<file path="src/rtl/fetch_ctrl.sv">
// Fetch controller for the RV32 core. It owns the architectural PC and keeps
// at most one instruction fetch outstanding. The returned instruction is held
// until decode takes it. Jump and trap redirects discard any fetch they make
// stale.
module fetch_ctrl #(
    parameter logic [31:0] RESET_PC = 32'h8000_0000
) (
    input  logic        clk,
    input  logic        rst,
    output logic        imem_req_valid,
    input  logic        imem_req_ready,
    output logic [31:0] imem_req_addr,
    input  logic        imem_rsp_valid,
    input  logic [31:0] imem_rsp_data,
    output logic        inst_valid,
    output logic [31:0] inst,
    output logic [31:0] inst_pc,
    input  logic        inst_ready,
    input  logic        jump,
    input  logic [31:0] jump_target,
    input  logic        trap,
    input  logic [31:0] trap_vector,
    output logic [31:0] pc,
    output logic [31:0] snpc
);

    localparam int unsigned XLEN = 32;

    typedef enum logic [2:0] {
        S_IDLE  = 3'd0,
        S_FETCH = 3'd1,
        S_WAIT  = 3'd2,
        S_HOLD  = 3'd3,
        S_DROP  = 3'd4
    } state_e;

    state_e            state_q, state_d;
    logic [XLEN-1:0]   pc_q, pc_d;
    logic [XLEN-1:0]   inst_q, inst_d;
    logic [XLEN-1:0]   inst_pc_q, inst_pc_d;
    logic              inst_valid_q, inst_valid_d;

    logic              redirect;
    logic [XLEN-1:0]   redirect_addr;
    logic              handshake;
    logic [XLEN-1:0]   snpc_c;

    // The low target bits are forced to zero by alignment and are never read.
    logic              unused_align_bits;
    assign unused_align_bits = ^{jump_target[0], trap_vector[1:0]};

    // Trap takes priority over jump. Targets are aligned to 2 and 4 bytes.
    assign redirect      = trap | jump;
    assign redirect_addr = trap ? {trap_vector[XLEN-1:2], 2'b00}
                                : {jump_target[XLEN-1:1], 1'b0};
    assign handshake     = imem_req_valid & imem_req_ready;
    assign snpc_c        = pc_q + XLEN'(4);

    // The request is a decode of the state register. The address is always the PC.
    assign imem_req_valid = (state_q == S_FETCH);
    assign imem_req_addr  = pc_q;
    assign inst_valid     = inst_valid_q;
    assign inst           = inst_q;
    assign inst_pc        = inst_pc_q;
    assign pc             = pc_q;
    assign snpc           = snpc_c;

    // State, PC and instruction buffer registers.
    always_ff @(posedge clk or negedge rst) begin
        if (!rst) begin
            state_q      <= S_IDLE;
            pc_q         <= RESET_PC;
            inst_q       <= '0;
            inst_pc_q    <= '0;
            inst_valid_q <= 1'b0;
        end else begin
            state_q      <= state_d;
            pc_q         <= pc_d;
            inst_q       <= inst_d;
            inst_pc_q    <= inst_pc_d;
            inst_valid_q <= inst_valid_d;
        end
    end

    // Next-state logic. A redirect updates the PC and kills the buffered instruction.
    always_comb begin
        state_d      = state_q;
        pc_d         = pc_q;
        inst_d       = inst_q;
        inst_pc_d    = inst_pc_q;
        inst_valid_d = inst_valid_q;

        unique case (state_q)
            S_IDLE: begin
                state_d = S_FETCH;
                if (redirect) begin
                    pc_d = redirect_addr;
                end
            end

            S_FETCH: begin
                if (handshake) begin
                    // If a redirect lands in the same cycle, the old-PC request is still in flight.
                    state_d = redirect ? S_DROP : S_WAIT;
                end
                if (redirect) begin
                    pc_d         = redirect_addr;
                    inst_valid_d = 1'b0;
                end
            end

            S_WAIT: begin
                if (redirect) begin
                    pc_d         = redirect_addr;
                    inst_valid_d = 1'b0;
                    state_d      = imem_rsp_valid ? S_FETCH : S_DROP;
                end else if (imem_rsp_valid) begin
                    inst_d       = imem_rsp_data;
                    inst_pc_d    = pc_q;
                    inst_valid_d = 1'b1;
                    state_d      = S_HOLD;
                end
            end

            S_HOLD: begin
                if (redirect) begin
                    // A redirect wins over a consume in the same cycle.
                    pc_d         = redirect_addr;
                    inst_valid_d = 1'b0;
                    state_d      = S_FETCH;
                end else if (inst_ready) begin
                    pc_d         = snpc_c;
                    inst_valid_d = 1'b0;
                    state_d      = S_FETCH;
                end
            end

            S_DROP: begin
                if (redirect) begin
                    pc_d         = redirect_addr;
                    inst_valid_d = 1'b0;
                end
                if (imem_rsp_valid) begin
                    state_d = S_FETCH;
                end
            end

            default: begin
                state_d = S_IDLE;
            end
        endcase
    end

endmodule

</file>
<file path="config.mk">
export PLATFORM = ihp-sg13g2
export DESIGN_NAME = fetch_ctrl
export DESIGN_NICKNAME = d
export VERILOG_FILES = /design/src/rtl/fetch_ctrl.sv
export SDC_FILE = /design/constraint.sdc
export NUM_CORES = 1
export LEC_CHECK = 0
export ABC_AREA = 1
export ABC_CLOCK_PERIOD_IN_PS = 3900
export BUFFER_PORTS_ARGS = -buffer_cell sg13g2_buf_2
export CAP_MARGIN = 40
export CORE_MARGIN = 17
export CORE_UTILIZATION = 49
export CTS_BUF_LIST = sg13g2_buf_2 sg13g2_buf_4 sg13g2_buf_8
export CTS_CLUSTER_DIAMETER = 60
export DETAILED_ROUTE_END_ITERATION = 8
export PLACE_DENSITY = 0.82
export SLEW_MARGIN = 20
export SYNTH_ARGS = -nofsm -noshare
export SYNTH_HDL_FRONTEND = slang
export SYNTH_SLANG_ARGS = --single-unit
</file>
<file path="constraint.sdc">
create_clock -name clk -period 3.9 [get_ports clk]
set_input_delay 0.975 -clock clk [delete_from_list [all_inputs] [get_ports clk]]
set_output_delay 0.975 -clock clk [all_outputs]
set_load 0.01 [all_outputs]
</file>
Word level (Yosys, flattened, before mapping)
Cells that the tools add are included.

Register bits after elaboration: 100. Bits in latches: 0. Bits in writable memories: 0. Bits in read-only memories: 0. Bits of input ports: 103. Output and inout bits: 162. Logic and storage cells: 48. Memories kept: 0.

Add/subtract/negate cells: 1. Multipliers: 0. Divide/modulo/power cells: 0. Order comparisons: 0. Equal/unequal tests: 10. Shifts and indexed selects: 0. Multiplexer cells: 20. Bitwise operators: 3. Reductions and logical operators: 9.

Operators by type and width (number): 2-to-1 mux 32 bit (4); case mux 32 bit (2 select lines) (1); adder 32 x 3 -> 32 bit (second input constant) (1); 2-to-1 mux 3 bit (8); case mux 3 bit (5 select lines) (1); AND reduction 4 bit (2); == test 3 x 2 -> 1 bit (second input constant) (2); inequality test 2 x 1 -> 1 bit (second input constant) (3); inequality test 3 bit (second input constant) (2); AND reduction 3 bit (2); 2-to-1 mux 1 bit (5); OR reduction 4 bit (1); == test 3 x 1 -> 1 bit (second input constant) (1); == test 3 bit (second input constant) (1); zero test 3 bit (1); case mux 1 bit (3 select lines) (1); nonzero test 3 bit (1); inequality test 2 bit (second input constant) (1); nonzero test 2 bit (1); OR reduction 2 bit (1); bitwise AND 1 bit (1); NOT 1 bit (1); bitwise OR 1 bit (1).

Longest topological paths before layout
Gate-level depths: netlist of run 1.

Word-level depth: 4. Mapped depth: 16. Mapped depth without buffers: 16.

Least setup slack after synthesis of run 1
No wires, ideal clock.

Path kind: register to output. Start point: reg pc_q[2] (netlist: imem_req_addr[2]). End point: out snpc[30]. Arrival time: 2.311 ns. Data required time: 2.925 ns. Slack: 0.614 ns. Stages on the path, launching flop included: 15. Path buffers: 0. Path through: dfrbpq_1 nand3_1 nor3_2 nand4_1 nor3_2 nand4_1 nor3_2 nand4_1 nor3_2 nand4_1 nor3_2 nand3_1 nand2_1 nand2_1 inv_1.

Cells in the longest elaborated chain, start to end: 1.

Ends and longest elaborated chain: start, declared (line 38) `logic [XLEN-1:0] pc_q, pc_d;`; start signal, assigned (line 78) `pc_q <= pc_d;`; adder 32 x 3 -> 32 bit (line 57) `assign snpc_c = pc_q + XLEN'(4);`; end, declared (line 24) `output logic [31:0] snpc`.

Every way passes these cells.

Final worst setup path of run 1
Start point: reg pc_q[4] (netlist: imem_req_addr[4]). End point: out snpc[31].

The elaborated chain is that of the path after synthesis.

==> results of run 1 <==
==> what timing repair did <==
action                                 CTS  global route
pin swaps                                4            12
setup endpoints to repair                8             9
endpoints found under the hold margin    0             0
gates resized for setup                  0             6
setup buffers                            4            18
==> cell families (layout without fill, tap and decap cells) <==
family | count (synthesis) | in the layout | share of synthesized area [%]
other | 1 | 4 | 0.0806
DFF | 98 | 98 | 53.3
and+or+nand+nor | 141 | 141 | 13.1
buffers and inverters | 113 | 413 | 8.22
muxes | 34 | 34 | 6.85
AOI/OAI and AO/OA | 153 | 153 | 15.5
xor gates and xnor gates | 18 | 18 | 2.90
==> stage by stage <==
step / hold slack (ns) / std cells / utilization (%) / setup TNS [ns] / power (mW)
2_1_floorplan: 0.284 / 561 / - / 0 / 2.62
3_3_place_gp: 0.278 / 808 / 63.2 / 0 / 3.23
3_5_place_dp: 0.280 / 808 / 63.2 / 0 / 3.27
4_1_cts: 0.293 / 843 / 66.0 / 0 / 3.86
5_1_grt: 0.309 / 861 / 66.8 / -0.529 / 4.05
6_report: 0.292 / 861 / 66.8 / 0 / 3.86
==> per-layer routing <==
layer   wire length (microns)  vias to the layer above  track usage [%]
Metal1                      -                     2485                -
Metal2                  12400                     2295             26.7
Metal3                  10800                      113             17.1
Metal4                    509                        2            0.111
Metal5                      4                        -                0
==> worst max-delay path, stage by stage, from the launching register on <==
cell	delay, ns
sg13g2_dfrbpq_2	0.20
sg13g2_nand3_1	0.15
sg13g2_nor3_2	0.18
sg13g2_nand4_1	0.21
sg13g2_nor3_2	0.20
sg13g2_nand4_1	0.20
sg13g2_nor3_2	0.20
sg13g2_nand4_1	0.20
sg13g2_nor3_2	0.18
sg13g2_nand4_1	0.22
sg13g2_nor3_2	0.26
sg13g2_nand3_1	0.19
sg13g2_nand2_1	0.07
sg13g2_nand2_2	0.05
sg13g2_buf_2	0.09
==> state kept, by name, indices dropped and copies added (netlist names) <==
name	count
inst_valid	1
inst_pc	31
imem_req_addr	31
inst	32
state_q	3
==> worst max path at each step <==
stage | cells past startpoint | start | slack, ns | to
after floorplan | 14 | imem_req_addr[2]$_DFFE_PN0P_ | 0.61 | snpc[30]
after global placement | 15 | imem_req_addr[3]$_DFFE_PN0P_ | 0.16 | snpc[30]
after detailed placement | 13 | imem_req_addr[2]$_DFFE_PN0P_ | 0.005 | snpc[29]
after CTS | 13 | imem_req_addr[2]$_DFFE_PN0P_ | 0.03 | snpc[29]
after global routing | 14 | imem_req_addr[3]$_DFFE_PN0P_ | -0.16 | snpc[31]
final | 14 | imem_req_addr[4]$_DFFE_PN0P_ | 0.01 | snpc[31]
==> layout make-up <==
cell class	instances	area, sq um	area share (%)
flip-flops and latches	98	4810	40.3
clock buffers	17	392	3.29
repair buffers	336	2910	24.4
inverters	46	252	2.11
multi-input cells	346	3460	29.0
clock inverters	14	76.2	0.639
tie cells	4	29.0	0.243
==> synth_stat cells (3+ instances only) <==
cell,number
sg13g2_and2_1,3
sg13g2_nand2b_1,4
sg13g2_xnor2_1,17
sg13g2_inv_1,46
sg13g2_nand3_1,6
sg13g2_nand2_2,3
sg13g2_o21ai_1,90
sg13g2_nor3_1,3
sg13g2_nor3_2,5
sg13g2_nand4_1,5
sg13g2_a22oi_1,6
sg13g2_dfrbpq_1,98
sg13g2_nand2_1,68
sg13g2_buf_1,65
sg13g2_mux2_1,34
sg13g2_nor2_1,15
sg13g2_a21oi_1,57
sg13g2_nor2b_1,29
==> power breakdown <==
group | switching (mW) | internal (mW)
clock | 0.259 | 0.320
sequential | 0.179 | 1.87
combinational | 0.677 | 0.552
total | 1.12 | 2.74
==> results.toml, run 1 <==
[die]
initial_utilization_pct = 50.5
core-area_sq_um = 17800
die_area_sq_um = 28800
floorplan.rows = 35
die_y_microns = 170
floorplan.tapcells = 0
die_extent_in_x_microns = 170
boundaryPins = 265

[hold_path]
timing.hold.worst.class = "flop to flop"
worstHoldStart = "inst_pc[11]$_DFFE_PN0P_"
min_to = "inst_pc[11]$_DFFE_PN0P_"
hold_path_depth = 2

[timing]
worst_slack_ns = 0.0123
rsz_0062_raised_after_global_routing = "yes"
period_share_pct = 99.7
pins_over_their_fanout_limit = 1
skew_ns = 0.00530
hold_viol = 0
finalSetupViolCount = 0
slew_headroom_pct = 85.1
final.min_clock_period_ns = 3.89
final_report_max_slew_violation_count = 0
max_slew.worst_pin.slew_ns = 0.375
achievable-frequency_mhz = 257

[pwr]
cellLeakagePower_nw = 444
vdd.ir_drop.worst_uv = 4590
pwr_density_cell_nw_per_um2 = 324

[worst_setup_path]
reg2reg_from = "imem_req_addr[4]$_DFFE_PN0P_"
worstPathArrival_ns = 2.91
timing.setup.critical_path_class = "flop to output port"
worstSetupEndpointType = "output port"
timing.rr.end = "imem_req_addr[31]$_DFFE_PN1P_"
worstPathRequired_ns = 2.92
r2r_setup_slack_ns = 1.10
ff_to_ff_path_depth = 17
setup.worst_path.start_class = "flop"
crit_fanout = 6

[status]
failed_checks = "max-fanout violations"
outcome = "finished, violations left"

[clocking]
cts_tree = "built"
clock_sink_count = 98
worst_setup_hold_path_clk_slew_ns = 0.04
root_buffer = "sg13g2_buf_4"
insertion_delay_ns = 0.33
htree_levels = 4
cts_buffer_depth = 2
cts_hold_repair.buffers = 0
cts-buffers-inserted = 17

[place]
place_area_sq_um = 11300
gpl.final_weighted_congestion = 0.607
place_hpwl_microns = 19400
pre_cts_ws_ns = 0.00509
io_buffers = 257

[cells_and_area]
area_growth_syn_to_layout_pct = 32.5
stdcell_area_sq_um = 11900
n_antenna_cell = 0
nNetsFinal = 952
layout.cells.most_common = "sg13g2_buf_2"
final_layout_fill_cell_count = 915
mostFrequentLayoutCells = "259 x sg13g2_buf_2, 95 x sg13g2_dfrbpq_1, 90 x sg13g2_o21ai_1"
post_route_cells_drive_above_1_share_pct = 33.7

[global_routing]
gr-total-overflow = 0
maximum_number_of_pins_on_one_net_before_global_route_repair = 17
grt_first_pass_wirelength_microns = 35100
grt_pass1_vias = 4861
antenna_found_initial = 0
grt_usage_pct = 10.7

[synthesis]
synth_cell_type_count = 21
synthesis.area_sq_um = 9000
yosys_register_bits = 98
ys_seq_area_share_pct = 53.3
syn_inst = 558
synth_largest_type_area_fraction_pct = 53.3
postSynthAreaPerCell_sq_um = 16.1
yosys-top-cells-area = "sg13g2_dfrbpq_1 53%, sg13g2_o21ai_1 9.1%, sg13g2_mux2_1 6.9%"
ys_dominant_reg_cell = "sg13g2_dfrbpq_1"
yosysWarnings = 1
synth_area_leader_cell = "sg13g2_dfrbpq_1"

[drt]
drt_wl_total_microns = 23700
num_vias = 4895
post_drt_wl_per_cell_microns = 27.5
final_antenna_net_count = 0
route.detailed.drc = 0
drt-vias-per-instance = 5.69
detail_route.iter0.violations = 254
firstDrtPassIters = 4

[job]
cap_violations = 0
Power figures use the tool's default switching activity.
==> inputs of run 2 (changes only) <==
Settings changed: PLACE_DENSITY 0.82 to 0.8.
==> run 2 against run 1 <==
  * The run still ends with max-fanout violations unresolved
  * Non-clock buffer count fell by 6
  * Die area did not move
  * Critical path depth rose by 2
  * Register-to-register slack improved by 0.27 ns
  * Worst setup slack improved by 0.22 ns
  * Via count fell by 2.8%
  * Sequential cell count did not move
  * Largest cell class unchanged
==> results.toml, run 2 (same netlist as run 1, synthesis figures left out) <==
[drt]
num_vias = 4760
post_drt_wl_per_cell_microns = 27.2
route.detailed.drc = 0
drt_wl_total_microns = 23300
detail_route.iter0.violations = 266
firstDrtPassIters = 4
final_antenna_net_count = 0
drt-vias-per-instance = 5.57

[timing]
skew_ns = 0.00664
final.min_clock_period_ns = 3.67
final_report_max_slew_violation_count = 0
max_slew.worst_pin.slew_ns = 0.294
slew_headroom_pct = 88.3
worst_slack_ns = 0.234
pins_over_their_fanout_limit = 1
period_share_pct = 94.0
finalSetupViolCount = 0
hold_viol = 0
achievable-frequency_mhz = 273

[worst_setup_path]
crit_path_top_delay_cell = "sg13g2_dfrbpq_2"
setup.worst_path.start_class = "flop"
worstPathArrival_ns = 2.69
timing.rr.end = "imem_req_addr[31]$_DFFE_PN1P_"
r2r_setup_slack_ns = 1.37
timing.critical_path.mode_cell = "sg13g2_nor3_2"
ordered_list_of_cells_on_the_worst_path = "nand3_1, nor3_2, nand4_1, buf_2, nor3_2, nand4_1, nor3_2, nand4_1, nor3_2, nand4_1, buf_2, nor3_2, nand3_1, nand2_1, nand2_2, buf_2"
ff_to_ff_path_depth = 18
worstSetupEndpointType = "output port"
reg2reg_from = "imem_req_addr[4]$_DFFE_PN0P_"
max_stage_delay_ns = 0.20
timing.setup.critical_path_class = "flop to output port"
worstPathRequired_ns = 2.92
crit_fanout = 6

[pwr]
power.sequential.fraction_pct = 53.3
pwr_density_cell_nw_per_um2 = 323
sw_frac_of_total_pct = 28.6
clockPowerShare_pct = 15.2
switchingPower_mw = 1.10
combinational_group_share_of_total_power_pct = 31.5
report.power.total_mw = 3.83
vdd.ir_drop.worst_uv = 2850
intPower_mw = 2.73
cellLeakagePower_nw = 457

[die]
boundaryPins = 265
die_extent_in_x_microns = 170
die_y_microns = 170
core-area_sq_um = 17800
die_area_sq_um = 28800
floorplan.tapcells = 0
floorplan.rows = 35
initial_utilization_pct = 50.5

[place]
pre_cts_ws_ns = 0.126
place_area_sq_um = 11300
io_buffers = 257
gpl.final_weighted_congestion = 0.614
place_hpwl_microns = 19300

[job]
cap_violations = 0

[global_routing]
grt_first_pass_wirelength_microns = 35000
grt_usage_pct = 10.7
grt_pass1_vias = 4846
maximum_number_of_pins_on_one_net_before_global_route_repair = 17
antenna_found_initial = 0
gr-total-overflow = 0

[cells_and_area]
layout.cells.most_common = "sg13g2_buf_2"
area_growth_syn_to_layout_pct = 31.9
stdcell_area_sq_um = 11900
nNetsFinal = 946
post_route_cells_drive_above_1_share_pct = 33.6
largest_register_ffs = 32
mostFrequentLayoutCells = "259 x sg13g2_buf_2, 95 x sg13g2_dfrbpq_1, 90 x sg13g2_o21ai_1"
n_antenna_cell = 0

[hold_path]
min_to = "inst_pc[19]$_DFFE_PN0P_"
timing.hold.worst.class = "flop to flop"
hold_path_depth = 2
worstHoldStart = "inst_pc[19]$_DFFE_PN0P_"

[clocking]
cts_hold_repair.buffers = 0
cts-buffers-inserted = 17
root_buffer = "sg13g2_buf_4"
worst_setup_hold_path_clk_slew_ns = 0.04
insertion_delay_ns = 0.33
htree_levels = 4
cts_tree = "built"
clock_sink_count = 98
cts_buffer_depth = 2

[status]
outcome = "finished, violations left"
failed_checks = "max-fanout violations"
-- run 2: cell count changes in the layout (fill, tap and decap cells not counted), sizes merged --
cell and change:
buf -6
-- run 2: area by class of cell --
type | count | area (sq um)
clock inverters | 14 | 76.2
repair buffers | 330 | 2860
fillers | 872 | 5970
multi-input cells | 346 | 3460
clock buffers | 17 | 392
inverters | 46 | 250
flip-flops and latches | 98 | 4810
tie cells | 4 | 29.0
-- run 2: how the worst max path moves through the flow --
| stage | start | endpoint | slack [ns] | depth (start not counted) |
|---|---|---|---|---|
| 5_1_grt | imem_req_addr[4]$_DFFE_PN0P_ | snpc[31] | -0.02 | 16 |
| 4_1_cts | imem_req_addr[3]$_DFFE_PN0P_ | snpc[31] | 0.04 | 16 |
| 6_report | imem_req_addr[4]$_DFFE_PN0P_ | snpc[31] | 0.23 | 16 |
| 3_3_place_gp | imem_req_addr[3]$_DFFE_PN0P_ | snpc[30] | 0.27 | 15 |
| 2_1_floorplan | imem_req_addr[2]$_DFFE_PN0P_ | snpc[30] | 0.61 | 14 |
| 3_5_place_dp | imem_req_addr[3]$_DFFE_PN0P_ | snpc[31] | 0.13 | 14 |
-- run 2: timing repair --
item | 4_1_cts | 5_1_grt
cloned | 0 | 0
setup endpoints to repair | 5 | 6
pin swaps | 3 | 11
gates resized for setup | 0 | 3
setup buffers | 5 | 12
-- run 2: layer usage --
metal	track usage, %	vias up	routed length [microns]
Metal5	0	-	0
Metal3	17.1	88	10600
Metal2	26.4	2196	12200
Metal4	0.190	0	496
Metal1	-	2476	-
-- run 2: critical path: cells and delay by family, from the launching register on --
family | cells | cell delay (ns)
flops | 1 | 0.20
buf+inv | 3 | 0.32
simple gates | 13 | 1.86
-- run 2: metrics by stage --
stage,utilization (%),std cells,setup TNS (ns),hold slack (ns)
after floorplan,-,561,0,0.284
after global placement,63.2,807,0,0.279
after detailed placement,63.2,807,0,0.280
after CTS,66.0,843,0,0.291
after global routing,66.5,855,-0.0204,0.308
final,66.5,855,0,0.288
-- run 2: power by group through the flow --
stage / sequential [mW] / clock, mW / combinational [mW]
2_1_floorplan: 2.09 / 0 / 0.530
3_3_place_gp: 2.04 / 0 / 1.19
3_5_place_dp: 2.07 / 0 / 1.20
4_1_cts: 2.05 / 0.595 / 1.21
5_1_grt: 2.08 / 0.633 / 1.32
6_report: 2.04 / 0.581 / 1.21
==> inputs of run 3 (changes only) <==
Settings changed: RECOVER_POWER set to 50.
==> run 3 against run 2 <==
  * The run still ends with max-fanout violations unresolved
  * Register-to-register slack barely moved
  * Maximum frequency fell by 0.29%
  * Critical path type unchanged
  * Via count rose by 0.71%
  * Die area did not move
  * Sequential cell count did not move
==> results.toml, run 3 (same netlist as run 1, synthesis figures left out) <==
[global_routing]
antenna_found_initial = 0
maximum_number_of_pins_on_one_net_before_global_route_repair = 17
grt_pass1_vias = 4846
gr-total-overflow = 0
grt_usage_pct = 10.7
grt_first_pass_wirelength_microns = 35000

[die]
initial_utilization_pct = 50.5
die_extent_in_x_microns = 170
floorplan.rows = 35
boundaryPins = 265
die_y_microns = 170
core-area_sq_um = 17800
die_area_sq_um = 28800
floorplan.tapcells = 0

[drt]
route.detailed.drc = 0
drt_wl_total_microns = 23100
num_vias = 4794
firstDrtPassIters = 4
detail_route.iter0.violations = 317
drt-vias-per-instance = 5.61
final_antenna_net_count = 0
post_drt_wl_per_cell_microns = 27.1

[cells_and_area]
nNetsFinal = 946
mostFrequentLayoutCells = "182 x sg13g2_buf_2, 148 x sg13g2_buf_1, 95 x sg13g2_dfrbpq_1"
largest_register_ffs = 32
area_growth_syn_to_layout_pct = 30.3
layout.cells.most_common = "sg13g2_buf_2"
finalCoreUtilization_pct = 65.8
n_antenna_cell = 0
post_route_cells_drive_above_1_share_pct = 24.6

[place]
gpl.final_weighted_congestion = 0.614
io_buffers = 257
pre_cts_ws_ns = 0.126
place_hpwl_microns = 19300

[timing]
period_share_pct = 94.3
pins_over_their_fanout_limit = 1
hold_viol = 0
finalSetupViolCount = 0
achievable-frequency_mhz = 272
slew_headroom_pct = 88.3
final_report_max_slew_violation_count = 0
worst_slack_ns = 0.223
max_slew.worst_pin.slew_ns = 0.294
final.min_clock_period_ns = 3.68
skew_ns = 0.00699

[pwr]
pwr_density_cell_nw_per_um2 = 321
vdd.ir_drop.worst_uv = 5090
cellLeakagePower_nw = 452

[worst_setup_path]
worstSetupEndpointType = "output port"
ordered_list_of_cells_on_the_worst_path = "nand3_1, nor3_2, nand4_1, buf_2, nor3_2, nand4_1, nor3_2, nand4_1, nor3_2, nand4_1, buf_2, nor3_2, nand3_1, nand2_1, nand2_2, buf_2"
crit_fanout = 6
timing.setup.critical_path_class = "flop to output port"
crit_path_top_delay_cell = "sg13g2_nand4_1"
timing.critical_path.mode_cell = "sg13g2_nor3_2"
setup.worst_path.start_class = "flop"
worstPathArrival_ns = 2.70
worstPathRequired_ns = 2.92
max_stage_delay_ns = 0.21

[clocking]
worst_setup_hold_path_clk_slew_ns = 0.04
root_buffer = "sg13g2_buf_4"
cts-buffers-inserted = 17
htree_levels = 4
insertion_delay_ns = 0.33
cts_tree = "built"
clock_sink_count = 98
cts_buffer_depth = 2
cts_hold_repair.buffers = 0

[status]
failed_checks = "max-fanout violations"
outcome = "finished, violations left"

[hold_path]
timing.hold.worst.class = "flop to flop"

[job]
cap_violations = 0
## run 3: layout make-up
class	count	area [sq um]
tie	4	29.0
clock inverter	14	76.2
inverter	46	250
fill	932	6110
timing repair buffer	330	2730
sequential	98	4810
multi-input combinational	346	3460
clock buffer	17	392
## run 3: worst paths after layout
path / from / endpoint / slack (ns) / depth (start not counted)
max in group asynchronous: rst / inst[22]$_DFFE_PN0P_ / 2.26 / 4
worst max-delay path: imem_req_addr[4]$_DFFE_PN0P_ / snpc[31] / 0.22 / 16
min in group asynchronous: rst / imem_req_addr[22]$_DFFE_PN0P_ / 0.94 / 1
worst max register to register: imem_req_addr[4]$_DFFE_PN0P_ / imem_req_addr[31]$_DFFE_PN1P_ / 1.36 / 18
worst min-delay path: inst_pc[19]$_DFFE_PN0P_ / inst_pc[19]$_DFFE_PN0P_ / 0.29 / 2
worst min register to register: inst_pc[19]$_DFFE_PN0P_ / inst_pc[19]$_DFFE_PN0P_ / 0.29 / 2
## run 3: routing by layer
| metal | track usage, % | routed length [microns] |
|---|---|---|
| Metal3 | 17.1 | 10600 |
| Metal5 | 0 | 0 |
| Metal2 | 26.4 | 12000 |
| Metal4 | 0.190 | 524 |
## run 3: critical path: cells and delay by family, from the launching register on
kind	cells	cell delay, ns
buf+inv	3	0.32
flops	1	0.20
simple gates	13	1.87
## run 3: what timing repair did
action	in CTS	in global routing
setup buffers	5	12
pin swaps	3	11
cloned	0	0
setup endpoints to repair	5	6
gates resized for setup	0	3
endpoints found under the hold margin	0	0
## run 3: stage by stage
stage	hold WS (ns)	cells	total power [mW]	setup TNS, ns	instance area [sq um]
final	0.287	855	3.77	0	11700
after global routing	0.308	855	3.98	-0.0204	11700
after CTS	0.291	843	3.85	0	11800
after detailed placement	0.280	807	3.27	0	11300
after global placement	0.279	807	3.23	0	11300
after floorplan	0.284	561	2.62	0	9030
## run 3: power by group
part | internal (mW) | switching (mW)
Clock | 0.320 | 0.260
Sequential | 1.87 | 0.167
Combinational | 0.491 | 0.663
